### src/rtl/mult_share_arbiter.sv
// Round-robin front end that shares one sequential multiplier between NREQ requesters,
// with a watchdog on the multiplier done and a valid/ready response port.
module mult_share_arbiter #(
  parameter int unsigned NREQ    = 4,
  parameter int unsigned WIDTH   = 8,
  parameter int unsigned TIMEOUT = 64,
  parameter int unsigned IDW     = 2
) (
  input  logic                  clk,
  input  logic                  clr_n,
  input  logic [NREQ-1:0]       req_valid,
  input  logic [NREQ*WIDTH-1:0] req_a,
  input  logic [NREQ*WIDTH-1:0] req_b,
  output logic [NREQ-1:0]       req_ready,
  output logic                  mul_start,
  output logic [WIDTH-1:0]      mul_a,
  output logic [WIDTH-1:0]      mul_b,
  input  logic                  mul_done,
  input  logic [2*WIDTH-1:0]    mul_product,
  output logic                  rsp_valid,
  input  logic                  rsp_ready,
  output logic [IDW-1:0]        rsp_id,
  output logic [2*WIDTH-1:0]    rsp_product,
  output logic                  rsp_err,
  output logic                  busy
);

  localparam int unsigned TW = (TIMEOUT > 1) ? $clog2(TIMEOUT) : 1;

  typedef enum logic [1:0] {IDLE, ISSUE, WAIT, RESP} state_t;

  state_t           state;
  state_t           state_nxt;
  logic [IDW-1:0]   ptr;
  logic [TW-1:0]    timer;
  logic             grant_any;
  logic [IDW-1:0]   grant_id;
  logic [IDW-1:0]   scan_id;
  logic [WIDTH-1:0] sel_a;
  logic [WIDTH-1:0] sel_b;
  logic             timed_out;

  assign timed_out = (timer == TW'(TIMEOUT - 1));

  // Round-robin search starting one past the last granted requester.
  always_comb begin
    grant_any = 1'b0;
    grant_id  = '0;
    scan_id   = '0;
    for (int unsigned k = 1; k <= NREQ; k++) begin
      scan_id = IDW'((32'(ptr) + k) % NREQ);
      if (!grant_any && req_valid[scan_id]) begin
        grant_any = 1'b1;
        grant_id  = scan_id;
      end
    end
  end

  always_comb begin
    sel_a = '0;
    sel_b = '0;
    for (int unsigned i = 0; i < NREQ; i++) begin
      if (grant_id == IDW'(i)) begin
        sel_a = req_a[i*WIDTH +: WIDTH];
        sel_b = req_b[i*WIDTH +: WIDTH];
      end
    end
  end

  always_ff @(posedge clk) begin
    if (!clr_n) state <= IDLE;
    else        state <= state_nxt;
  end

  // Accept strobe is only meaningful on an edge that actually latches the winner.
  always_comb begin
    state_nxt = state;
    req_ready = '0;
    case (state)
      IDLE: begin
        if (grant_any) begin
          req_ready[grant_id] = clr_n;
          state_nxt           = ISSUE;
        end
      end
      ISSUE:   state_nxt = WAIT;
      WAIT:    if (mul_done || timed_out) state_nxt = RESP;
      RESP:    if (rsp_ready) state_nxt = IDLE;
      default: state_nxt = IDLE;
    endcase
  end

  always_ff @(posedge clk) begin
    if (!clr_n) begin
      ptr         <= IDW'(NREQ - 1);
      timer       <= '0;
      mul_start   <= 1'b0;
      mul_a       <= '0;
      mul_b       <= '0;
      rsp_valid   <= 1'b0;
      rsp_id      <= '0;
      rsp_product <= '0;
      rsp_err     <= 1'b0;
      busy        <= 1'b0;
    end else begin
      mul_start <= (state == IDLE) && grant_any;
      busy      <= (state_nxt != IDLE);
      case (state)
        IDLE: begin
          if (grant_any) begin
            mul_a  <= sel_a;
            mul_b  <= sel_b;
            rsp_id <= grant_id;
          end
        end
        ISSUE: timer <= '0;
        // A done arriving in the last allowed cycle still beats the watchdog.
        WAIT: begin
          if (mul_done) begin
            rsp_product <= mul_product;
            rsp_err     <= 1'b0;
            rsp_valid   <= 1'b1;
          end else if (timed_out) begin
            rsp_product <= '0;
            rsp_err     <= 1'b1;
            rsp_valid   <= 1'b1;
          end else begin
            timer <= timer + TW'(1);
          end
        end
        RESP: begin
          if (rsp_ready) begin
            rsp_valid <= 1'b0;
            ptr       <= rsp_id;
          end
        end
        default: ;
      endcase
    end
  end

endmodule
### config.mk
export PLATFORM = ihp-sg13g2
export DESIGN_NAME = mult_share_arbiter
export DESIGN_NICKNAME = d
export VERILOG_FILES = /design/src/rtl/mult_share_arbiter.sv
export SDC_FILE = /design/constraint.sdc
export NUM_CORES = 1
export LEC_CHECK = 0
export BUFFER_PORTS_ARGS = -buffer_cell sg13g2_buf_4
export CORE_AREA = 18 18 153 156
export CTS_CLUSTER_DIAMETER = 150
export DETAILED_ROUTE_END_ITERATION = 10
export DIE_AREA = 0 0 171 174
export PLACE_DENSITY_LB_ADDON = 0.1
export REMOVE_ABC_BUFFERS = 1
export SYNTH_ARGS = -nofsm -noshare
export SYNTH_HDL_FRONTEND = slang
export SYNTH_SLANG_ARGS = --single-unit
### constraint.sdc
create_clock -name clk -period 2.4 [get_ports clk]
set_input_delay 0.72 -clock clk [delete_from_list [all_inputs] [get_ports clk]]
set_output_delay 0.72 -clock clk [all_outputs]
set_load 0.005 [all_outputs]
======== Word level (Yosys, flattened, before mapping) ========
Index checks and enable logic that the tools add are counted.
word-level totals
  register bits ........................... 48
  bits of input ports ..................... 88
  word-level logic and storage cells ...... 96
cells by class
  add/subtract/negate cells ............... 5
  magnitude comparators ................... 6
  eq/ne operators ......................... 11
  mux-type cells .......................... 42
  bitwise operators ....................... 1
  reductions and logical operators ........ 20
operators by type and width
  operator                                                                      number
  8-bit 2-to-1 mux                                                              8
  16-bit 2-to-1 mux                                                             2
  2-bit by 3-bit less-than comparator with 1-bit output, second input constant  5
  2-bit 2-to-1 mux                                                              7
  1-bit 2-to-1 mux                                                              13
  6-bit 2-to-1 mux                                                              2
  6-bit one-hot mux with 2 select lines                                         1
  1-bit binary-select mux with 2-bit select                                     4
  2-bit == test, second input constant                                          4
  4-bit 2-to-1 mux                                                              2
  2-bit one-hot mux with 4 select lines                                         1
  2-bit nonzero test                                                            4
  6-bit by 1-bit adder with 6-bit output, second input constant                 1
  6-bit == test, second input constant                                          1
  2-bit != test, second input constant                                          3
  2-bit AND reduction                                                           3
  3-bit AND reduction                                                           2
  1-bit logical AND                                                             5
  2-bit by 1-bit adder with 2-bit output, second input constant                 2
  2-bit adder, second input constant                                            2
  4-bit AND                                                                     1
  2-bit by 1-bit == test with 1-bit output, second input constant               2
  2-bit logical NOT                                                             2
  1-bit logical NOT                                                             3
  5 further kinds                                                               5

======== Logic depth before layout (Yosys ltp) ========
Gate-level depths: netlist of run 1.
  word-level depth ........................ 20
  gate-level depth with buffers ........... 8
  gate-level depth less buffers ........... 5

======== Worst setup path before layout of run 1 ========
OpenSTA, ideal clock, no wires.
  path kind ............................... in2out
  start point ............................. input port req_valid[3]
  end point ............................... output port req_ready[2]
  data arrival time ....................... 1.306 ns
  required time ........................... 1.680 ns
  path slack .............................. 0.374 ns
  stages .................................. 5
  path buffers ............................ 2
  path through ............................ buf_8 -> a21o_1 -> a221oi_1 -> buf_1 -> nor2b_1
between the ends
  cells in the longest elaborated chain, start to end .. 19
  elaborated cells between the ends (all ways) .. 30
  classes of those cells .................. order compare: 2; mux: 20; bitwise: 1; reduce/logical: 7
RTL lines
  item                                                                                                                                                         line  source
  start: declaration                                                                                                                                           11    input logic [NREQ-1:0] req_valid,
  1-bit binary-select mux with 2-bit select                                                                                                                    52    if (!grant_any && req_valid[scan_id]) begin
  1-bit 2-to-1 mux (not written as such)                                                                                                                       52
  1-bit 2-to-1 mux                                                                                                                                             52
  1-bit logical NOT                                                                                                                                            52
  1-bit logical AND                                                                                                                                            52
  1-bit 2-to-1 mux                                                                                                                                             52
  1-bit logical NOT                                                                                                                                            52
  1-bit logical AND                                                                                                                                            52
  (+3 left out)                                                                                                                                                --
  2-bit 2-to-1 mux                                                                                                                                             52
  2-bit by 3-bit less-than comparator with 1-bit output (not written as such) or 2-bit by 1-bit greater-or-equal comparator with 1-bit output (tied branches)  82    req_ready[grant_id] = clr_n;
  1-bit logical AND (not written as such)                                                                                                                      82
  1-bit 2-to-1 mux (not written as such)                                                                                                                       82
  1-bit demux with 2-bit select                                                                                                                                82
  4-bit AND (no line)                                                                                                                                          --
  4-bit 2-to-1 mux (*)                                                                                                                                         81    if (grant_any) begin
  4-bit 2-to-1 mux (*)                                                                                                                                         79    case (state)
  end: declaration                                                                                                                                             14    output logic [NREQ-1:0] req_ready,
Every way passes the cells marked *; elsewhere a longest branch is shown, timed or not. The select of a mux whose other input is x is not followed.

======== Worst setup path after layout of run 1 ========
  start point ............................. input port req_valid[3]
  end point ............................... output port req_ready[0]
Same word-level chain as after synthesis.

==> impl_metrics.py, run 1 <==
metrics = {
    "drt": {
        "initialDrtViolationCount": 104,
        "drcViolationCount": 0,
        "drt-pass1-iter-count": 4,
        "routedWlPerCell_microns": 25.8,
        "dr_wl_metal4_microns": 290,
        "wl_metal2_microns": 7020,
        "via_per_inst": 5.28,
        "vias": 2937,
        "ant_nets": 0,
        "wl_metal3_microns": 7050,
        "wirelength_microns": 14400,
    },
    "cts": {
        "ctsRootBufferMaster": "buf_4",
        "cts.sinks": 48,
        "clk_pin_slew_ns": 0.04,
        "postCtsSetupBuffers": 0,
        "cts_buffers": 9,
        "ctsHoldBuffers": 0,
        "postCtsResizedCells": 0,
        "cts_tree": "done",
        "clock_latency_ns": 0.24,
        "cts_max_path_buffers": 2,
        "h-tree-depth": 3,
    },
    "setup_path": {
        "crit_chain": "buf_4, buf_1, nand2b_2, a221oi_1, nor2b_1, buf_4",
        "cp.arrival_ns": 1.47,
        "worstSetupStartpointType": "input port",
        "critPathCaptureType": "output pin",
        "max_stage_delay_ns": 0.23,
        "required_ns": 1.68,
        "critPathBufInv": 3,
        "critical_path_class": "input port to output pin",
        "cp_slowest_cell": "a221oi_1",
        "cp_common_cell": "buf_4",
        "path_delay_family": "buffers and inverters",
        "cp_max_fo": 5,
    },
    "grt": {
        "grt_pass1_vias": 3263,
        "grt_util_metal3": 0.117,
        "track_usage": 0.0667,
        "grt_pass1_wl_microns": 22200,
        "gr-total-overflow": 0,
        "grt_use_metal2": 0.150,
        "top_usage_layer": "Metal2",
        "grt_use_metal4": 0.00343,
        "antenna_found_initial": 0,
        "grt_max_degree": 9,
    },
    "placed_design": {
        "io_buffer_count": 129,
        "preCtsSetupSlack_ns": 0.226,
        "routabilityCongestion": 0.572,
        "dp_hpwl_microns": 11800,
    },
    "pwr": {
        "clkPwrFrac": 0.160,
        "netSwitchingFraction": 0.212,
        "powerDensity_nw_per_um2": 263,
        "power_leakage_nw": 710,
        "peakVddDrop_mv": 2.97,
        "power_frac_seq": 0.613,
        "p_sw_mw": 0.425,
        "internal-power_mw": 1.58,
        "power_frac_comb": 0.228,
    },
    "synth": {
        "synth_area_sq_um": 5320,
        "avgSynthCellArea_sq_um": 14.7,
        "synthFlopType": "dfrbpq_1",
        "syn-instance-count": 361,
        "ys_seq_elements": 48,
        "synth.most_common_cell": "dfrbpq_1",
        "synth.area.top_cells": "dfrbpq_1, o21ai_1, a22oi_1",
        "yosysTopAreaCell": "dfrbpq_1",
        "netlist.area_leader.share": 0.442,
        "synthTopCellsByCount": "dfrbpq_1, o21ai_1, inv_1",
        "yosysUniqueCellTypes": 30,
        "yosys_warnings": 1,
        "yosysSeqAreaShare": 0.442,
    },
    "sta": {
        "finalHoldViolCount": 0,
        "setup_viol": 0,
        "slew_headroom": 0.865,
        "slew_viol_final": 0,
        "min_period_ns": 2.19,
        "fin_crit_sh": 0.914,
        "max_freq_mhz": 456,
        "worst-slew-pin-transition_ns": 0.337,
        "rsz0062_at_grt": "no",
        "setup_tns_ns": 0,
        "setup_slack_ns": 0.207,
        "final.setup_skew_ns": 0.00804,
        "hold_slack_ns": 0.311,
        "fanout_violations": 0,
    },
    "floorplan": {
        "die_area_sq_um": 29800,
        "chipHeight_microns": 174,
        "io-pin-count": 130,
        "initial_core_util": 0.291,
        "nWellTaps": 0,
        "core_sq_um": 18300,
        "dieWidth_microns": 171,
        "row_count": 36,
    },
    "finish": {
        "multi_input_area_sq_um": 2470,
        "regArea_sq_um": 2350,
        "diodes": 0,
        "nets": 646,
        "finalCoreUtilization": 0.416,
        "layout-drive-gt1-share": 0.264,
        "syn_to_final_growth_pct": 43.0,
        "fill_cells": 1175,
    },
    "hold_path": {
        "hold_class": "register to register",
    },
    "run": {
        "maxCapViolations": 0,
    },
    "status": {
        "status": "complete, no violations",
    },
}
==> cells by family after synthesis <==
group | share of synthesized area
multiplexers | 0.0102
other | 0.00136
AO/OA/AOI/OAI | 0.235
buffers and inverters | 0.0931
AND/OR/NAND/NOR | 0.218
flip-flops | 0.442
==> tightest hold or removal path: cells and delay by family (launching register included) <==
kind / cells / cell delay, ns
flip-flops: 1 / 0.19
AND/OR/NAND/NOR: 2 / 0.10
==> placed cells by master (no fill, tap or decap) <==
cell type | Yosys | layout
nor4_2 | 1 | 1
a221oi_1 | 5 | 5
nor3_1 | 20 | 20
a21o_1 | 22 | 22
nor3_2 | 1 | 1
nand3_1 | 5 | 5
nand2_2 | 1 | 1
or3_1 | 1 | 1
buf_4 | 3 | 139
and3_1 | 2 | 2
nand2b_1 | 15 | 15
mux2_1 | 3 | 3
nor2b_1 | 8 | 8
a22oi_1 | 31 | 31
nand2_1 | 19 | 19
nand2b_2 | 3 | 3
nor2_1 | 30 | 30
and4_1 | 2 | 2
and2_1 | 21 | 21
or2_2 | 1 | 1
dfrbpq_1 | 48 | 48
o21ai_1 | 46 | 46
tiehi | 1 | 48
a21oi_1 | 16 | 16
or2_1 | 1 | 1
buf_2 | 8 | 1
inv_1 | 36 | 36
buf_1 | 6 | 30
==> through the flow <==
stage          total power [mW]  instance area (sq um)  instances
2_1_floorplan              1.43                   5360        386
3_5_place_dp               1.71                   7480        547
3_3_place_gp               1.71                   7480        547
4_1_cts                    2.03                   7610        556
5_1_grt                    2.11                   7610        556
6_report                   2.00                   7610        556
==> power by group through the flow <==
stage / registers [mW] / logic [mW] / clock network [mW]
after floorplan: 1.23 / 0.194 / 0
after global placement: 1.24 / 0.464 / 0
after detailed placement: 1.25 / 0.462 / 0
after CTS: 1.23 / 0.464 / 0.338
after global routing: 1.24 / 0.508 / 0.371
final: 1.23 / 0.456 / 0.320
==> state kept, by name (all words and copies together) (netlist names) <==
register and cells:
mul_start 1, rsp_id 2, state 2, rsp_product 16, rsp_err 1, busy 1
timer 6, mul_a 8, mul_b 8, rsp_valid 1, ptr 2
==> path summary, 6_finish.rpt <==
check,startpoint,end,slack (ns),cells past startpoint
hold / removal,rsp_err,rsp_err,0.31,2
setup / recovery,req_valid[3],req_ready[0],0.21,6
hold reg to reg,rsp_err,rsp_err,0.31,2
setup reg to reg,ptr[1],mul_b[7],0.94,7
==> layer usage <==
metal   up-vias  part of all wire
Metal3       42              0.49
Metal1     1621                 -
Metal2     1274              0.49
Metal5        -                 0
Metal4        0             0.020
==> area by class of cell <==
| class | instances | share of cell area |
|---|---|---|
| repair buffers | 161 | 0.278 |
| inverters | 36 | 0.0258 |
| clock buffers | 9 | 0.0172 |
| tie cells | 48 | 0.0458 |
| flip-flops and latches | 48 | 0.309 |
| multi-input cells | 254 | 0.324 |
Note: power is estimated with default switching activity, not from simulation.
==> run 2: changes to the inputs <==
--- a/config.mk
+++ b/config.mk
@@ -10,8 +10,10 @@
 export CTS_CLUSTER_DIAMETER = 150
 export DETAILED_ROUTE_END_ITERATION = 10
 export DIE_AREA = 0 0 171 174
+export GPL_TIMING_DRIVEN = 0
 export PLACE_DENSITY_LB_ADDON = 0.1
 export REMOVE_ABC_BUFFERS = 1
+export SETUP_SLACK_MARGIN = 0.2
 export SYNTH_ARGS = -nofsm -noshare
 export SYNTH_HDL_FRONTEND = slang
 export SYNTH_SLANG_ARGS = --single-unit
==> impl_metrics.py, run 2 (synthesis gave the netlist of run 1 again) <==
metrics = {
    "status": {
        "status": "complete, no violations",
    },
    "floorplan": {
        "io-pin-count": 130,
        "die_area_sq_um": 29800,
        "dieWidth_microns": 171,
        "nWellTaps": 0,
        "core_sq_um": 18300,
        "chipHeight_microns": 174,
        "initial_core_util": 0.291,
        "row_count": 36,
    },
    "grt": {
        "grt_max_degree": 9,
        "grt_pass1_wl_microns": 24400,
        "antenna_found_initial": 0,
        "gr-total-overflow": 0,
        "track_usage": 0.0740,
        "grt_pass1_vias": 3426,
    },
    "cts": {
        "cts_max_path_buffers": 2,
        "h-tree-depth": 3,
        "ctsRootBufferMaster": "buf_4",
        "clock_latency_ns": 0.23,
        "cts_tree": "done",
        "clk_pin_slew_ns": 0.05,
        "cts.sinks": 48,
        "cts_buffers": 9,
    },
    "sta": {
        "final.setup_skew_ns": 0.00686,
        "slew_viol_final": 0,
        "setup_tns_ns": 0,
        "rsz0062_at_grt": "yes",
        "hold_slack_ns": 0.310,
        "min_period_ns": 2.30,
        "setup_viol": 0,
        "finalHoldViolCount": 0,
        "fin_crit_sh": 0.958,
        "max_freq_mhz": 435,
        "worst-slew-pin-transition_ns": 0.367,
        "setup_slack_ns": 0.0998,
        "fanout_violations": 0,
        "slew_headroom": 0.854,
    },
    "placed_design": {
        "dp_hpwl_microns": 12700,
        "routabilityCongestion": 0.575,
        "io_buffer_count": 129,
        "dpl-instance-area_sq_um": 7470,
        "preCtsSetupSlack_ns": -0.786,
    },
    "run": {
        "maxCapViolations": 0,
    },
    "hold_path": {
        "min_from": "rsp_product[0]",
        "hold_class": "register to register",
        "hold_path_depth": 2,
        "hold_end": "rsp_product[0]",
    },
    "drt": {
        "drcViolationCount": 0,
        "dr_wl_metal4_microns": 401,
        "maxUsedRoutingLayer": "Metal4",
        "routedWlPerCell_microns": 26.3,
        "wl_metal3_microns": 7500,
        "ant_nets": 0,
        "wirelength_microns": 16300,
        "initialDrtViolationCount": 147,
        "drt-pass1-iter-count": 4,
        "wl_metal2_microns": 8440,
        "vias": 3267,
        "via_per_inst": 5.26,
    },
    "setup_path": {
        "critPathCaptureType": "register",
        "worstSetupStartpointType": "input port",
        "worstReg2RegEnd": "mul_a[0]",
        "r2r-start": "ptr[0]",
        "cp_max_fo": 8,
        "rrSetupSlack_ns": 0.42,
        "ff2ff_path_depth": 21,
        "cp.arrival_ns": 2.40,
        "critical_path_class": "input port to register",
        "required_ns": 2.50,
    },
    "finish": {
        "diodes": 0,
        "postLayoutCellArea_sq_um": 8500,
        "largest_register_ffs": 16,
        "largest-register": "rsp_product",
        "final_common_cell": "buf_4",
        "nets": 711,
        "reg_top3": "rsp_product (16), mul_a (8), mul_b (8)",
        "finalCoreUtilization": 0.464,
        "layout-drive-gt1-share": 0.277,
        "final_cell_mix": "buf_4, buf_1, dfrbpq_1, tiehi, o21ai_1",
        "syn_to_final_growth_pct": 59.6,
    },
    "pwr": {
        "peakVddDrop_mv": 2.82,
        "powerDensity_nw_per_um2": 246,
        "power_leakage_nw": 670,
    },
}
run 2: changes by cell type in the layout (fill, tap and decap cells not counted), moves of 2 or more:
| cell | before | now |
|---|---|---|
| inv_1 | 36 | 34 |
| nor3_2 | 1 | 3 |
| buf_1 | 30 | 76 |
| buf_2 | 1 | 8 |
| buf_4 | 139 | 137 |
| buf_16 | 0 | 7 |
| buf_8 | 0 | 7 |
| nor3_1 | 20 | 18 |
run 2: worst max path at each step:
| stage | from | to | slack (ns) | cells after the start |
|---|---|---|---|---|
| final | clr_n | mul_a[7] | 0.1 | 25 |
| after global routing | clr_n | mul_a[7] | -0.04 | 25 |
| after CTS | clr_n | req_ready[0] | 0.004 | 10 |
| after detailed placement | clr_n | req_ready[0] | -0.79 | 10 |
| after global placement | clr_n | req_ready[0] | -0.62 | 5 |
| after floorplan | clr_n | req_ready[0] | 0.25 | 3 |
run 2: area by class of cell:
cell class,count,area (sq um)
fill,1136,9790
timing repair buffer,226,2960
multi-input combinational,254,2490
sequential,48,2350
tie,48,348
inverter,36,210
clock buffer,9,131
run 2: layer usage:
layer	GRT usage	up-vias
Metal2	0.180	1449
Metal5	0	-
Metal3	0.120	61
Metal1	-	1757
Metal4	0.00194	0
run 2: repair_timing:
item,4_1_cts,5_1_grt
hold buffers,0,0
setup buffers,52,13
setup endpoints to repair,11,20
pin swaps,6,7
resized for setup,29,32
run 2: critical path, cell delays in order:
cell      delay [ns]
buf_16          0.05
buf_16          0.06
buf_16          0.07
inv_8           0.03
buf_16          0.07
nor3_2          0.11
buf_1           0.10
buf_1           0.07
buf_1           0.07
buf_1           0.07
buf_1           0.07
buf_1           0.06
buf_1           0.07
buf_1           0.06
buf_1           0.07
buf_1           0.06
buf_1           0.06
buf_1           0.06
buf_1           0.06
buf_1           0.06
buf_2           0.08
buf_8           0.07
a21o_1          0.08
nand2b_1        0.06
o21ai_1         0.08
run 2: through the flow:
stage	cells	power [mW]
2_1_floorplan	386	1.43
3_3_place_gp	515	1.69
3_5_place_dp	547	1.71
4_1_cts	608	2.08
5_1_grt	621	2.20
6_report	621	2.09
run 2: power by group:
| group | total [mW] | internal (mW) | switching [mW] |
|---|---|---|---|
| registers | 1.23 | 1.19 | 0.0378 |
| logic | 0.542 | 0.307 | 0.235 |
| clock network | 0.322 | 0.138 | 0.183 |
| total | 2.09 | 1.64 | 0.456 |
==> run 3: changes to the inputs <==
==> constraint.sdc (replaced) <==
create_clock -name clk -period 2.4 [get_ports clk]
set_input_delay 0.72 -clock clk [delete_from_list [all_inputs] [get_ports clk]]
set_output_delay 0.72 -clock clk [all_outputs]
set_load 0.01 [all_outputs]
==> impl_metrics.py, run 3 (synthesis gave the netlist of run 1 again) <==
metrics = {
    "setup_path": {
        "worstSetupStartpointType": "input port",
        "critPathCaptureType": "output pin",
        "cp.arrival_ns": 1.58,
        "cp_max_fo": 8,
        "required_ns": 1.68,
        "critical_path_class": "input port to output pin",
    },
    "pwr": {
        "internal-power_mw": 1.64,
        "peakVddDrop_mv": 2.83,
        "netSwitchingFraction": 0.224,
        "powerDensity_nw_per_um2": 248,
        "p_sw_mw": 0.472,
        "clkPwrFrac": 0.152,
        "power_leakage_nw": 669,
        "power_frac_comb": 0.265,
        "power_frac_seq": 0.583,
    },
    "cts": {
        "h-tree-depth": 3,
        "cts_max_path_buffers": 2,
        "ctsRootBufferMaster": "buf_4",
        "ctsHoldBuffers": 0,
        "clk_pin_slew_ns": 0.05,
        "clock_latency_ns": 0.23,
        "cts_tree": "done",
        "cts.sinks": 48,
        "cts_buffers": 9,
    },
    "grt": {
        "track_usage": 0.0740,
        "grt_pass1_wl_microns": 24400,
        "grt_pass1_vias": 3426,
        "gr-total-overflow": 0,
        "grt_max_degree": 9,
        "antenna_found_initial": 0,
    },
    "finish": {
        "final_cell_mix": "buf_4, buf_1, dfrbpq_1, tiehi, o21ai_1",
        "largest-register": "rsp_product",
        "finalCoreUtilization": 0.465,
        "regArea_sq_um": 2350,
        "syn_to_final_growth_pct": 59.7,
        "final_common_cell": "buf_4",
        "multi_input_area_sq_um": 2490,
        "fill_cells": 1137,
        "diodes": 0,
        "final_cells": 621,
        "layout-drive-gt1-share": 0.279,
        "reg_top3": "rsp_product (16), mul_a (8), mul_b (8)",
        "nets": 711,
        "largest_register_ffs": 16,
    },
    "floorplan": {
        "dieWidth_microns": 171,
        "chipHeight_microns": 174,
        "io-pin-count": 130,
        "row_count": 36,
        "die_area_sq_um": 29800,
        "initial_core_util": 0.291,
        "core_sq_um": 18300,
        "nWellTaps": 0,
    },
    "drt": {
        "drt-pass1-iter-count": 4,
        "routedWlPerCell_microns": 26.3,
        "initialDrtViolationCount": 147,
        "wl_metal3_microns": 7500,
        "dr_wl_metal4_microns": 401,
        "via_per_inst": 5.27,
        "wl_metal2_microns": 8460,
        "wirelength_microns": 16400,
        "drcViolationCount": 0,
        "ant_nets": 0,
        "vias": 3270,
    },
    "sta": {
        "fin_crit_sh": 0.959,
        "worst-slew-pin-transition_ns": 0.367,
        "slew_viol_final": 0,
        "max_freq_mhz": 434,
        "rsz0062_at_grt": "yes",
        "finalHoldViolCount": 0,
        "hold_slack_ns": 0.310,
        "final.setup_skew_ns": 0.00686,
        "slew_headroom": 0.854,
        "setup_viol": 0,
        "fanout_violations": 0,
        "min_period_ns": 2.30,
    },
    "run": {
        "maxCapViolations": 0,
    },
    "placed_design": {
        "dp_cells": 547,
        "io_buffer_count": 129,
        "dp_hpwl_microns": 12700,
        "routabilityCongestion": 0.575,
    },
    "hold_path": {
        "hold_class": "register to register",
    },
    "status": {
        "status": "complete, no violations",
    },
}
run 3: power groups by stage:
stage	registers [mW]	clock network, mW	logic, mW
3_5_place_dp	1.24	0	0.485
5_1_grt	1.23	0.370	0.613
3_3_place_gp	1.24	0	0.461
6_report	1.23	0.322	0.559
2_1_floorplan	1.25	0	0.194
4_1_cts	1.23	0.339	0.526
run 3: critical path: stages:
cell     delay (ns)
buf_16         0.05
buf_16         0.06
buf_16         0.07
inv_8          0.03
buf_16         0.07
nor3_2         0.11
buf_1          0.11
buf_8          0.08
buf_8          0.08
nor2b_2        0.10
buf_4          0.11
run 3: path summary, 6_finish.rpt:
kind	startpoint	to	slack, ns	cells after the start
max reg2reg	ptr[0]	mul_a[0]	0.42	21
max	clr_n	req_ready[0]	0.1	11
min	rsp_product[0]	rsp_product[0]	0.31	2
min reg2reg	rsp_product[0]	rsp_product[0]	0.31	2
run 3: through the flow:
stage / power (mW) / setup WS (ns) / instance area [sq um] / TNS, ns
3_5_place_dp: 1.73 / -0.790 / 7470 / -2.57
5_1_grt: 2.22 / -0.0390 / 8500 / -0.0479
3_3_place_gp: 1.70 / -0.628 / 7240 / -1.39
2_1_floorplan: 1.44 / 0.218 / 5360 / 0
6_report: 2.11 / 0.0972 / 8500 / 0
4_1_cts: 2.09 / -0.000203 / 8110 / -0.000203
run 3: cell type report:
class | count | share of cell area
timing repair buffer | 226 | 0.349
tie | 48 | 0.0410
multi-input combinational | 254 | 0.293
clock buffer | 9 | 0.0154
inverter | 36 | 0.0248
sequential | 48 | 0.277
run 3: what timing repair did:
| action | CTS | global route |
|---|---|---|
| setup buffers | 52 | 13 |
| pin swaps | 6 | 7 |
| gates resized for setup | 29 | 33 |
| endpoints found under the setup margin | 11 | 20 |
run 3: routing by layer:
metal | GRT usage | share of wire | vias to the layer above
Metal1 | - | - | 1757
Metal2 | 0.180 | 0.52 | 1452
Metal3 | 0.120 | 0.46 | 61
Metal4 | 0.00194 | 0.025 | 0
Metal5 | 0 | 0 | -
